===== config.mk =====
export PLATFORM = ihp-sg13g2
export DESIGN_NAME = maxpool2d_backward
export DESIGN_NICKNAME = d
export VERILOG_FILES = /design/src/rtl/pool_pkg.sv /design/src/rtl/argmax4.sv /design/src/rtl/maxpool2d_backward.sv
export SDC_FILE = /design/constraint.sdc
export NUM_CORES = 1
export LEC_CHECK = 0
export BUFFER_PORTS_ARGS = -buffer_cell sg13g2_buf_2
export CAP_MARGIN = 40
export CORE_MARGIN = 20
export CORE_UTILIZATION = 45
export CTS_BUF_LIST = sg13g2_buf_8
export DETAILED_ROUTE_END_ITERATION = 8
export PLACE_DENSITY = 0.74
export SLEW_MARGIN = 40
export SYNTH_ARGS = -nofsm -noshare
export SYNTH_HDL_FRONTEND = slang
export SYNTH_SLANG_ARGS = --single-unit

===== constraint.sdc =====
create_clock -name clk -period 4.2 [get_ports clk]
set_input_delay 0.42 -clock clk [delete_from_list [all_inputs] [get_ports clk]]
set_output_delay 0.42 -clock clk [all_outputs]
set_load 0.02 [all_outputs]

===== src/rtl/pool_pkg.sv =====
// Shared types and default dimensions for the forward and backward 2x2 max-pool stages.
package pool_pkg;

  typedef enum logic [2:0] {IDLE, READ, CMP, WRITE, DONE} pool_bwd_state_t;

  // Window positions in raster order; the enum order doubles as the tie-break priority.
  typedef enum logic [1:0] {TL, TR, BL, BR} win_pos_t;

  localparam int POOL_CH   = 16;
  localparam int POOL_IN_H = 28;
  localparam int POOL_IN_W = 28;
  localparam int POOL_DW   = 32;

endpackage


===== src/rtl/argmax4.sv =====
// Signed argmax over one 2x2 window; the earliest position wins on ties, as in the forward pool.
module argmax4
  import pool_pkg::*;
#(
  parameter int DW = POOL_DW
) (
  input  logic [DW-1:0] tl,
  input  logic [DW-1:0] tr,
  input  logic [DW-1:0] bl,
  input  logic [DW-1:0] br,
  output logic [1:0]    pos
);

  logic [DW-1:0] best;
  win_pos_t      win;

  // Strict greater-than keeps the earlier candidate when values are equal.
  always_comb begin
    best = tl;
    win  = TL;
    if ($signed(tr) > $signed(best)) begin
      best = tr;
      win  = TR;
    end
    if ($signed(bl) > $signed(best)) begin
      best = bl;
      win  = BL;
    end
    if ($signed(br) > $signed(best)) begin
      best = br;
      win  = BR;
    end
    pos = win;
  end

endmodule


===== src/rtl/maxpool2d_backward.sv =====
// Backward pass of the 2x2/stride-2 max-pool: recomputes each window's argmax and routes
// the pooled gradient to the winner, writing zero to the other three positions.
module maxpool2d_backward
  import pool_pkg::*;
#(
  parameter int CH    = POOL_CH,
  parameter int IN_H  = POOL_IN_H,
  parameter int IN_W  = POOL_IN_W,
  parameter int DW    = POOL_DW,
  parameter int OUT_H = IN_H / 2,
  parameter int OUT_W = IN_W / 2,
  parameter int FA    = $clog2(CH * IN_H * IN_W),
  parameter int PA    = $clog2(CH * OUT_H * OUT_W)
) (
  input  logic          clk,
  input  logic          reset,
  input  logic          start,
  output logic          busy,
  output logic          done,
  output logic          fm_rd_en,
  output logic [FA-1:0] fm_addr,
  input  logic [DW-1:0] fm_rdata,
  output logic          pg_rd_en,
  output logic [PA-1:0] pg_addr,
  input  logic [DW-1:0] pg_rdata,
  output logic          og_we,
  output logic [FA-1:0] og_addr,
  output logic [DW-1:0] og_wdata
);

  localparam int FW = (CH > 1) ? $clog2(CH) : 1;
  localparam int IW = (OUT_H > 1) ? $clog2(OUT_H) : 1;
  localparam int JW = (OUT_W > 1) ? $clog2(OUT_W) : 1;

  if (((IN_H % 2) != 0) || ((IN_W % 2) != 0)) begin : g_bad_dims
    $error("maxpool2d_backward: IN_H and IN_W must both be even");
  end

  pool_bwd_state_t state, state_nxt;
  logic [2:0]      sub;
  logic [FW-1:0]   f;
  logic [IW-1:0]   i;
  logic [JW-1:0]   j;
  logic [DW-1:0]   v [4];
  logic [DW-1:0]   grad;
  win_pos_t        win;
  logic [1:0]      arg_pos;
  logic            last_win;
  logic [FA-1:0]   fm_base;
  logic [PA-1:0]   pg_base;

  function automatic logic [FA-1:0] pos_offset(input logic [1:0] p);
    case (p)
      2'd0:    pos_offset = '0;
      2'd1:    pos_offset = FA'(1);
      2'd2:    pos_offset = FA'(IN_W);
      default: pos_offset = FA'(IN_W + 1);
    endcase
  endfunction

  argmax4 #(.DW(DW)) u_argmax (
    .tl  (v[0]),
    .tr  (v[1]),
    .bl  (v[2]),
    .br  (v[3]),
    .pos (arg_pos)
  );

  always_comb begin
    fm_base  = FA'(f) * FA'(IN_H * IN_W) + FA'(i) * FA'(2 * IN_W) + FA'({j, 1'b0});
    pg_base  = PA'(f) * PA'(OUT_H * OUT_W) + PA'(i) * PA'(OUT_W) + PA'(j);
    last_win = (f == FW'(CH - 1)) && (i == IW'(OUT_H - 1)) && (j == JW'(OUT_W - 1));
  end

  always_ff @(posedge clk or negedge reset) begin
    if (!reset) state <= IDLE;
    else        state <= state_nxt;
  end

  always_comb begin
    state_nxt = state;
    case (state)
      IDLE:    if (start) state_nxt = READ;
      READ:    if (sub == 3'd4) state_nxt = CMP;
      CMP:     state_nxt = WRITE;
      WRITE:   if (sub == 3'd3) state_nxt = last_win ? DONE : READ;
      DONE:    state_nxt = IDLE;
      default: state_nxt = IDLE;
    endcase
  end

  // Each RAM word arrives one cycle after its read, so READ step n captures the value
  // requested at step n-1 and CMP captures the gradient requested in the last READ step.
  always_ff @(posedge clk or negedge reset) begin
    if (!reset) begin
      sub  <= '0;
      f    <= '0;
      i    <= '0;
      j    <= '0;
      v    <= '{default: '0};
      grad <= '0;
      win  <= TL;
    end else begin
      case (state)
        IDLE: begin
          sub <= '0;
          if (start) begin
            f <= '0;
            i <= '0;
            j <= '0;
          end
        end
        READ: begin
          if (sub != 3'd0) v[sub[1:0] - 2'd1] <= fm_rdata;
          sub <= (sub == 3'd4) ? 3'd0 : sub + 3'd1;
        end
        CMP: begin
          grad <= pg_rdata;
          win  <= win_pos_t'(arg_pos);
          sub  <= '0;
        end
        WRITE: begin
          sub <= (sub == 3'd3) ? 3'd0 : sub + 3'd1;
          if (sub == 3'd3) begin
            if (j == JW'(OUT_W - 1)) begin
              j <= '0;
              if (i == IW'(OUT_H - 1)) begin
                i <= '0;
                f <= (f == FW'(CH - 1)) ? '0 : f + FW'(1);
              end else begin
                i <= i + IW'(1);
              end
            end else begin
              j <= j + JW'(1);
            end
          end
        end
        default: sub <= '0;
      endcase
    end
  end

  // Strobes and addresses decode straight from state, so an asynchronous reset drops them at once.
  always_comb begin
    busy     = 1'b0;
    done     = 1'b0;
    fm_rd_en = 1'b0;
    fm_addr  = '0;
    pg_rd_en = 1'b0;
    pg_addr  = '0;
    og_we    = 1'b0;
    og_addr  = '0;
    og_wdata = '0;
    case (state)
      READ: begin
        busy = 1'b1;
        if (sub == 3'd4) begin
          pg_rd_en = 1'b1;
          pg_addr  = pg_base;
        end else begin
          fm_rd_en = 1'b1;
          fm_addr  = fm_base + pos_offset(sub[1:0]);
        end
      end
      CMP: busy = 1'b1;
      WRITE: begin
        busy     = 1'b1;
        og_we    = 1'b1;
        og_addr  = fm_base + pos_offset(sub[1:0]);
        og_wdata = (win_pos_t'(sub[1:0]) == win) ? grad : '0;
      end
      DONE: done = 1'b1;
      default: ;
    endcase
  end

endmodule

==> results of run 1 <==
worst max-delay path: cells and delay by family (launching register included):
family	cells	cell delay (ps)
AND/OR/NAND/NOR	13	1990
buffers and inverters	7	850
AO/OA/AOI/OAI	4	450
flip-flops	1	260
multiplexers	1	170
XOR/XNOR	1	130
routing by layer:
| metal | track usage (%) | up-vias |
|---|---|---|
| Metal1 | - | 6566 |
| Metal2 | 23.3 | 6133 |
| Metal3 | 14.9 | 560 |
| Metal4 | 0.297 | 4 |
| Metal5 | 0 | - |
registers in the layout, indices dropped and copies added, names as in the netlist:
register,flops
v,128
j,4
state,3
win,2
f,4
i,4
sub,3
grad,32
how the worst max path moves through the flow:
stage,from,end,slack (ps)
final,v[94]$_DFFE_PN0P_,win[0]$_DFFE_PN0P_,200
after global routing,v[109]$_DFFE_PN0P_,win[0]$_DFFE_PN0P_,-50
after CTS,v[109]$_DFFE_PN0P_,win[0]$_DFFE_PN0P_,20
after detailed placement,v[123]$_DFFE_PN0P_,win[0]$_DFFE_PN0P_,-30
after global placement,v[94]$_DFFE_PN0P_,win[0]$_DFFE_PN0P_,130
after floorplan,v[92]$_DFFE_PN0P_,win[0]$_DFFE_PN0P_,800
final cells by class:
cell class,instances,area (µm²),area share (%)
Clock buffer,49,1160,4.26
Clock inverter,12,65.3,0.241
Inverter,104,568,2.09
Multi-Input combinational cell,1289,13700,50.6
Sequential cell,180,8830,32.5
Timing Repair Buffer,334,2790,10.3
cells by family (layout without fill, tap and decap cells):
family / count (synthesis) / after routing
simple gates: 680 / 680
flops: 180 / 180
xor+xnor: 94 / 94
mux: 131 / 131
buf+inv: 312 / 499
compound gates: 384 / 384
Yosys cell counts, types with 27 or more instances:
| cell | count |
|---|---|
| nand4_1 | 32 |
| o21ai_1 | 164 |
| a221oi_1 | 47 |
| mux2_1 | 131 |
| nand2b_1 | 58 |
| nand3_1 | 46 |
| buf_4 | 27 |
| nor2_1 | 148 |
| and2_1 | 55 |
| nor3_1 | 39 |
| xor2_1 | 30 |
| buf_2 | 27 |
| buf_1 | 134 |
| nor2b_1 | 32 |
| dfrbpq_1 | 180 |
| nand2_1 | 157 |
| inv_1 | 104 |
| a21oi_1 | 114 |
| xnor2_1 | 64 |
| a22oi_1 | 35 |
metrics by stage:
stage	util (%)	setup WS [ps]	hold slack, ps
floorplan	-	802	270
global placement	47.0	128	285
detailed placement	47.0	-25.9	291
CTS	49.3	20.3	251
global route	49.8	-46.2	244
finish	49.8	197	289
what timing repair did:
action / 4_1_cts / 5_1_grt
setup endpoints to repair: 2 / 2
pin swaps: 2 / 24
hold endpoints to repair: 0 / 0
gates resized for setup: 0 / 22
hold buffers: 0 / 0
setup buffers: 3 / 28
==> flow_summary_export.csv, run 1 <==
group,metric,value,unit
final_layout,final_common_cell,"dfrbpq_1",
logic_synthesis,synth_comb_area_leader,"simple AND/OR/NAND/NOR gates",
critical_path,critPathKind,"reg -> reg",
global_route,grt_max_degree,17,
floorplanning,start_util,46.2,%
critical_path,r2r_start,"v[94]$_DFFE_PN0P_",
logic_synthesis,yosysTopAreaCell,"dfrbpq_1",
detailed_routing,wl,56300,µm
detailed_routing,dr_total_vias,13300,
final_layout,n_antenna_cell,0,
final_layout,stdcell_area,0.0271,mm²
critical_path,crit_fanout,8,
detailed_routing,ant_nets,0,
global_route,grt-ovfl-total,0,
clocking,cts-htree-levels,5,
global_route,grt_pass1_vias,12900,
placement,place_congestion,0.533,
min_path,hold_end,"v[114]$_DFFE_PN0P_",
placement,dp_hpwl,44800,µm
critical_path,startpoint_type,"register",
logic_synthesis,yosys.area_share.xor_xnor,5.42,%
clocking,path_clk_slew,30,ps
detailed_routing,drt_iter0_drc,859,
final_layout,layout.nets,2025,
sta,period_share,95.3,%
clocking,cts.path.max_buffers,3,
critical_path,rr_endpoint,"win[0]$_DFFE_PN0P_",
floorplanning,die_h,277,µm
global_route,grt_antenna_before_repair,0,
detailed_routing,post_drt_wl_per_cell,28.6,µm
logic_synthesis,yosys_warnings,1,
placement,placed_area,0.0256,mm²
floorplanning,io_pins,144,
final_layout,area_growth,7.73,%
logic_synthesis,synth_compound_area_share,15.4,%
floorplanning,die_w,277,µm
global_route,grt_use_total,9.41,%
critical_path,crit_top_cell,"nand4_1",
logic_synthesis,muxShareOfSynthArea,9.44,%
clocking,cts_sinks,180,
critical_path,crit_slowest_cell,"dfrbpq_1",
critical_path,rrSetupSlack,200,ps
logic_synthesis,syn_area_per_cell,14.1,µm²
outcome,outcome,"finished with violations",
min_path,hold-path-cell-count,3,
min_path,hp-start,"fm_rdata[18]",
min_path,worst_hold_path_type,"in -> reg",
detailed_routing,route.metal3.wl,24600,µm
sta,tightest_slew,804,ps
critical_path,cp.arrival,4180,ps
sta,slew_headroom,67.9,%
clocking,cts_tree,"built",
flow_run,maxCapViolCount,0,
clocking,root_buffer,"buf_8",
clocking,clk_latency,310,ps
logic_synthesis,synth_seq_cells,180,
critical_path,end_kind,"register",
final_layout,final_cell_mix,"176 x dfrbpq_1, 167 x buf_2, 164 x o21ai_1",
logic_synthesis,ys_dominant_reg_cell,"dfrbpq_1",
sta,clock.fmax,0.250,GHz
floorplanning,die_area,0.0765,mm²
detailed_routing,drc_errors,0,
sta,maxSlewViolCount,0,
critical_path,ff2ff_path_depth,26,
logic_synthesis,synth_cells,1781,
logic_synthesis,synth_area_leaders,"dfrbpq_1 35%, mux2_1 9.4%, o21ai_1 5.9%",
sta,hold_violations,0,
logic_synthesis,ys_seq_area_share,35.0,%
floorplanning,nWellTaps,0,
floorplanning,core,0.0545,mm²
detailed_routing,routed_via_density,6.74,
clocking,cts_inserted_buffers,49,
floorplanning,fp-row-count,61,
detailed_routing,metal2Wirelength,28600,µm
logic_synthesis,synth.distinct_cells,35,
global_route,grt_pass1_wl,86600,µm
critical_path,worst_ep_required_time,4380,ps
critical_path,worst_path_largest_cell_delay,260,ps
logic_synthesis,synth_nets,1848,
sta,fanout_violations,1,
sta,fin_setup_tns,0,ps
outcome,failed_checks,"fanout limit",
logic_synthesis,yosys.area_share.simple,24.1,%
detailed_routing,dr.max_layer_used,"Metal5",
detailed_routing,dr_wl_metal4,3060,µm
sta,min_period,4000,ps
logic_synthesis,netlist_area,0.0252,mm²
sta,setup_viol,0,
logic_synthesis,netlist.area_leader.share,35.0,%
final_layout,fin_cells,1968,
detailed_routing,firstDrtPassIters,5,
final_layout,fillCellCount,3193,
placement,portBuffers,143,
sta,worst_clock_skew,5.61,ps
final_layout,drive_above_1_share,12.2,%
placement,place_inst,1876,
Power of run 1 is not shown: default switching activity piles up to over one toggle a cycle in this logic, so the estimate is an artifact.
==> run 2: changes to the inputs <==
--- a/config.mk
+++ b/config.mk
@@ -9,9 +9,11 @@
 export CAP_MARGIN = 40
 export CORE_MARGIN = 20
 export CORE_UTILIZATION = 45
-export CTS_BUF_LIST = sg13g2_buf_8
+export CTS_BUF_LIST = sg13g2_buf_4 sg13g2_buf_8
 export DETAILED_ROUTE_END_ITERATION = 8
+export GPL_TIMING_DRIVEN = 0
 export PLACE_DENSITY = 0.74
+export REMOVE_ABC_BUFFERS = 1
 export SLEW_MARGIN = 40
 export SYNTH_ARGS = -nofsm -noshare
 export SYNTH_HDL_FRONTEND = slang
==> run 2 against run 1 <==
The run still ends with fanout limit unresolved. Routed wire length increased by 8.9%. Worst hold slack got worse by 3.3 ps. Worst setup slack got worse by 160 ps. Register-to-register slack got worse by 160 ps. Fmax decreased by 3.9%. Utilization increased by 1.8 points. Cell area increased by 3.6%. Critical endpoint unchanged. Largest cell class unchanged.
==> flow_summary_export.csv, run 2 (synthesis gave the netlist of run 1 again) <==
group,metric,value,unit
outcome,outcome,"finished with violations",
outcome,failed_checks,"fanout limit",
placement,portBuffers,143,
final_layout,final_common_cell,"buf_1",
critical_path,worst_path_largest_cell_delay,290,ps
global_route,grt_antenna_before_repair,0,
critical_path,crit_fanout,7,
sta,clock.fmax,0.240,GHz
critical_path,crit_top_cell,"buf_8",
min_path,worst_hold_path_type,"in -> reg",
detailed_routing,firstDrtPassIters,5,
global_route,grt_pass1_wl,91100,µm
sta,maxSlewViolCount,0,
final_layout,largest_reg_flops,128,
detailed_routing,drc_errors,0,
sta,fanout_violations,1,
critical_path,worst_ep_required_time,4370,ps
detailed_routing,dr_wl_metal4,4830,µm
global_route,grt_max_degree,17,
global_route,grt-ovfl-total,0,
global_route,grt_use_total,10.1,%
clocking,root_buffer,"buf_8",
floorplanning,die_h,277,µm
clocking,clk_latency,320,ps
critical_path,end_kind,"register",
floorplanning,die_w,277,µm
final_layout,top_regs,"v: 128 flops, grad: 32 flops",
sta,tightest_slew,478,ps
detailed_routing,drt_iter0_drc,1010,
global_route,grt_pass1_vias,13000,
clocking,cts_inserted_buffers,49,
critical_path,crit_slowest_cell,"or4_1",
floorplanning,nWellTaps,0,
clocking,cts.path.max_buffers,3,
detailed_routing,ant_nets,0,
sta,setup_viol,0,
floorplanning,die_area,0.0765,mm²
sta,slew_headroom,80.9,%
floorplanning,io_pins,144,
critical_path,startpoint_type,"register",
final_layout,final_cell_mix,"187 x buf_1, 168 x buf_2, 164 x o21ai_1",
final_layout,seq_area,0.00885,mm²
detailed_routing,wl,61300,µm
clocking,path_clk_slew,30,ps
detailed_routing,route.metal3.wl,26000,µm
flow_run,maxCapViolCount,0,
floorplanning,start_util,46.2,%
final_layout,area_growth,11.6,%
detailed_routing,dr_total_vias,13800,
critical_path,cp.arrival,4330,ps
sta,rsz0062_at_grt,"yes",
final_layout,fillCellCount,3090,
clocking,cts_sinks,180,
placement,place_congestion,0.507,
sta,period_share,99.2,%
floorplanning,core,0.0545,mm²
clocking,postCtsHoldBufs,0,
sta,min_period,4170,ps
floorplanning,fp-row-count,61,
final_layout,drive_above_1_share,14.4,%
detailed_routing,metal2Wirelength,30500,µm
clocking,cts-htree-levels,5,
detailed_routing,routed_via_density,6.82,
sta,hold_violations,0,
clocking,cts_tree,"built",
sta,fin_setup_tns,0,ps
critical_path,critPathKind,"reg -> reg",
placement,dp_hpwl,46400,µm
final_layout,n_antenna_cell,0,
sta,worst_clock_skew,11.2,ps
final_layout,multi_input_area,0.0138,mm²
detailed_routing,post_drt_wl_per_cell,30.3,µm
final_layout,top_register,"v",
final_layout,layout.nets,2078,
[run 2: metrics by stage]
stage                     cells  util, %  worst slack (ps)  cell area [µm²]  hold slack [ps]
after floorplan            1573        -             -1280            23100              270
after global routing       2021     51.6              -171            28100              239
after global placement     1716     44.8             -4340            24400              286
after CTS                  1969     50.0              2.62            27300              247
final                      2021     51.6              33.5            28100              286
after detailed placement   1885     47.0             -1600            25600              298
[run 2: critical path, delay by kind of cell, from the launching register on]
family | cells | cell delay, ps
XOR/XNOR | 1 | 130
multiplexers | 2 | 300
flip-flops | 1 | 260
buffers and inverters | 11 | 1040
AND/OR/NAND/NOR | 9 | 1470
AO/OA/AOI/OAI | 6 | 820
[run 2: layout make-up]
type / count / area share, %
clock buffer: 49 / 4.11
timing repair buffer: 387 / 13.1
sequential: 180 / 31.5
multi-input combinational: 1289 / 49.0
clock inverter: 12 / 0.232
inverter: 104 / 2.03
[run 2: routing by layer]
| layer | global-route usage, % | vias up | share of wire [%] |
|---|---|---|---|
| Metal5 | 0 | - | 0.11 |
| Metal1 | - | 6686 | - |
| Metal2 | 25.2 | 6309 | 50 |
| Metal3 | 15.5 | 762 | 42 |
| Metal4 | 0.640 | 17 | 7.9 |
[run 2: path summary, 6_finish.rpt]
path	startpoint	end	slack [ps]	depth (start not counted)
min reg2reg	grad[26]$_DFFE_PN0P_	grad[26]$_DFFE_PN0P_	310	1
min in group asynchronous	reset	j[2]$_DFFE_PN0P_	610	2
min	fm_rdata[6]	v[102]$_DFFE_PN0P_	290	3
max in group asynchronous	reset	v[125]$_DFFE_PN0P_	2480	6
max	v[89]$_DFFE_PN0P_	win[0]$_DFFE_PN0P_	30	29
max reg2reg	v[89]$_DFFE_PN0P_	win[0]$_DFFE_PN0P_	30	29
[run 2: repair_timing]
| item | 4_1_cts | 5_1_grt |
|---|---|---|
| gates cloned | 0 | 0 |
| resized for setup | 62 | 74 |
| hold endpoints to repair | 0 | 0 |
| setup endpoints to repair | 2 | 2 |
| setup buffers | 26 | 54 |
| pin swaps | 27 | 52 |
Power of run 2 is left out for the same reason.
==> run 3: changes to the inputs <==
--- a/config.mk
+++ b/config.mk
@@ -5,7 +5,7 @@
 export SDC_FILE = /design/constraint.sdc
 export NUM_CORES = 1
 export LEC_CHECK = 0
-export BUFFER_PORTS_ARGS = -buffer_cell sg13g2_buf_2
+export BUFFER_PORTS_ARGS = -buffer_cell sg13g2_buf_4
 export CAP_MARGIN = 40
 export CORE_MARGIN = 20
 export CORE_UTILIZATION = 45
==> run 3 against run 2 <==
The flow finishes with violations (fanout limit, setup timing). Worst hold slack got worse by 12 ps. Critical endpoint is now win[1]$_DFFE_PN0P_. Flip-flop and latch count unchanged. First-iteration DRC count down 5.1%. Critical path depth grew 1. Cell count rose by 0.15%. Fmax is 1.9% lower. Highest routed layer unchanged. Routed wire length is 1.1% lower. Non-clock buffer count up 3.
==> flow_summary_export.csv, run 3 (synthesis gave the netlist of run 1 again) <==
group,metric,value,unit
placement,portBuffers,143,
clocking,postCtsHoldBufs,0,
detailed_routing,drt_iter0_drc,958,
floorplanning,die_h,277,µm
sta,slew_headroom,83.5,%
sta,rsz0062_at_grt,"yes",
final_layout,layout.nets,2081,
final_layout,final_util,53.0,%
placement,dp_hpwl,46800,µm
critical_path,ff2ff_path_depth,30,
critical_path,end_kind,"register",
sta,maxSlewViolCount,0,
placement,dp_slack,-1560,ps
sta,setup_viol,2,
detailed_routing,routed_via_density,6.71,
sta,period_share,101,%
detailed_routing,ant_nets,0,
final_layout,top_regs,"v: 128 flops, grad: 32 flops",
critical_path,rr_endpoint,"win[1]$_DFFE_PN0P_",
critical_path,crit_slowest_cell,"or4_1",
min_path,hp-start,"fm_rdata[11]",
final_layout,final_common_cell,"buf_1",
min_path,worst_hold_path_type,"in -> reg",
min_path,hold_end,"v[107]$_DFFE_PN0P_",
final_layout,top_register,"v",
final_layout,fillCellCount,3058,
sta,fanout_violations,1,
floorplanning,nWellTaps,0,
clocking,cts_tree,"built",
final_layout,largest_reg_flops,128,
global_route,grt-ovfl-total,0,
final_layout,final_cell_mix,"184 x buf_1, 164 x o21ai_1, 157 x nand2_1",
global_route,grt_pass1_wl,91400,µm
critical_path,r2r_start,"v[67]$_DFFE_PN0P_",
global_route,grt_pass1_vias,13100,
global_route,grt_antenna_before_repair,0,
sta,tightest_slew,413,ps
detailed_routing,dr_wl_metal4,4430,µm
sta,hold_violations,0,
critical_path,cp.arrival,4420,ps
floorplanning,start_util,46.2,%
clocking,cts_sinks,180,
critical_path,crit_fanout,8,
floorplanning,die_w,277,µm
global_route,grt_max_degree,17,
final_layout,drive_above_1_share,14.7,%
min_path,hold-path-cell-count,3,
sta,worst_clock_skew,7.69,ps
sta,finalHoldWorstSlack,274,ps
critical_path,worst_ep_required_time,4380,ps
flow_run,maxCapViolCount,0,
critical_path,crit_top_cell,"a221oi_1",
clocking,path_clk_slew,30,ps
clocking,cts-htree-levels,5,
sta,clock.fmax,0.235,GHz
critical_path,critPathKind,"reg -> reg",
detailed_routing,metal2Wirelength,30300,µm
global_route,grt_use_total,10.1,%
final_layout,n_antenna_cell,0,
critical_path,startpoint_type,"register",
clocking,root_buffer,"buf_8",
critical_path,rrSetupSlack,-50,ps
detailed_routing,dr_total_vias,13600,
detailed_routing,post_drt_wl_per_cell,30.0,µm
floorplanning,die_area,0.0765,mm²
sta,min_period,4250,ps
sta,setup_ws,-47.3,ps
outcome,failed_checks,"fanout limit, setup timing",
clocking,clk_latency,310,ps
detailed_routing,firstDrtPassIters,5,
clocking,cts.path.max_buffers,3,
floorplanning,core,0.0545,mm²
detailed_routing,route.metal3.wl,25800,µm
placement,place_congestion,0.503,
critical_path,worst_path_largest_cell_delay,230,ps
floorplanning,fp-row-count,61,
clocking,cts_inserted_buffers,49,
detailed_routing,wl,60700,µm
final_layout,area_growth,14.7,%
detailed_routing,drc_errors,0,
floorplanning,io_pins,144,
outcome,outcome,"finished with violations",
[run 3: worst max path at each step]
stage          depth (start not counted)                  to          startpoint  slack [ps]
2_1_floorplan                         17  win[1]$_DFFE_PN0P_   v[92]$_DFFE_PN0P_       -1280
3_3_place_gp                          17  win[0]$_DFFE_PN0P_   v[93]$_DFFE_PN0P_       -4350
3_5_place_dp                          28  win[1]$_DFFE_PN0P_   v[92]$_DFFE_PN0P_       -1560
4_1_cts                               28  win[0]$_DFFE_PN0P_  v[121]$_DFFE_PN0P_           5
5_1_grt                               30  win[1]$_DFFE_PN0P_   v[83]$_DFFE_PN0P_        -250
6_report                              30  win[1]$_DFFE_PN0P_   v[67]$_DFFE_PN0P_         -50
[run 3: layout make-up]
cell class                 count  area, µm²  share of cell area [%]
sequential                   180       8860                    30.7
inverter                     104        573                    1.99
multi-input combinational   1289      13700                    47.6
timing repair buffer         390       4480                    15.5
clock inverter                12       65.3                   0.226
clock buffer                  49       1160                    4.00
[run 3: layer usage]
layer | vias up | GRT usage [%] | share of wire, %
Metal5 | - | 0 | 0.22
Metal4 | 24 | 0.657 | 7.3
Metal3 | 694 | 15.6 | 42
Metal2 | 6178 | 25.1 | 50
Metal1 | 6691 | - | -
[run 3: worst max-delay path: cells and delay by family (launching register included)]
family          cells  cell delay, ps
buf+inv            11            1250
xor+xnor            1             120
mux                 1             160
compound gates     11            1520
simple gates        6             870
flops               1             190
[run 3: metrics by stage]
step	instances	area, µm²	setup TNS (ps)
2_1_floorplan	1573	23100	-2560
3_3_place_gp	1716	25200	-9440
3_5_place_dp	1884	26400	-3090
4_1_cts	1972	28100	0
5_1_grt	2024	28900	-482
6_report	2024	28900	-72.7
[run 3: what timing repair did]
item,in CTS,in global routing
pin swaps,34,51
setup buffers,29,53
gates resized for setup,79,61
setup endpoints to repair,2,2
Power of run 3 is left out for the same reason.
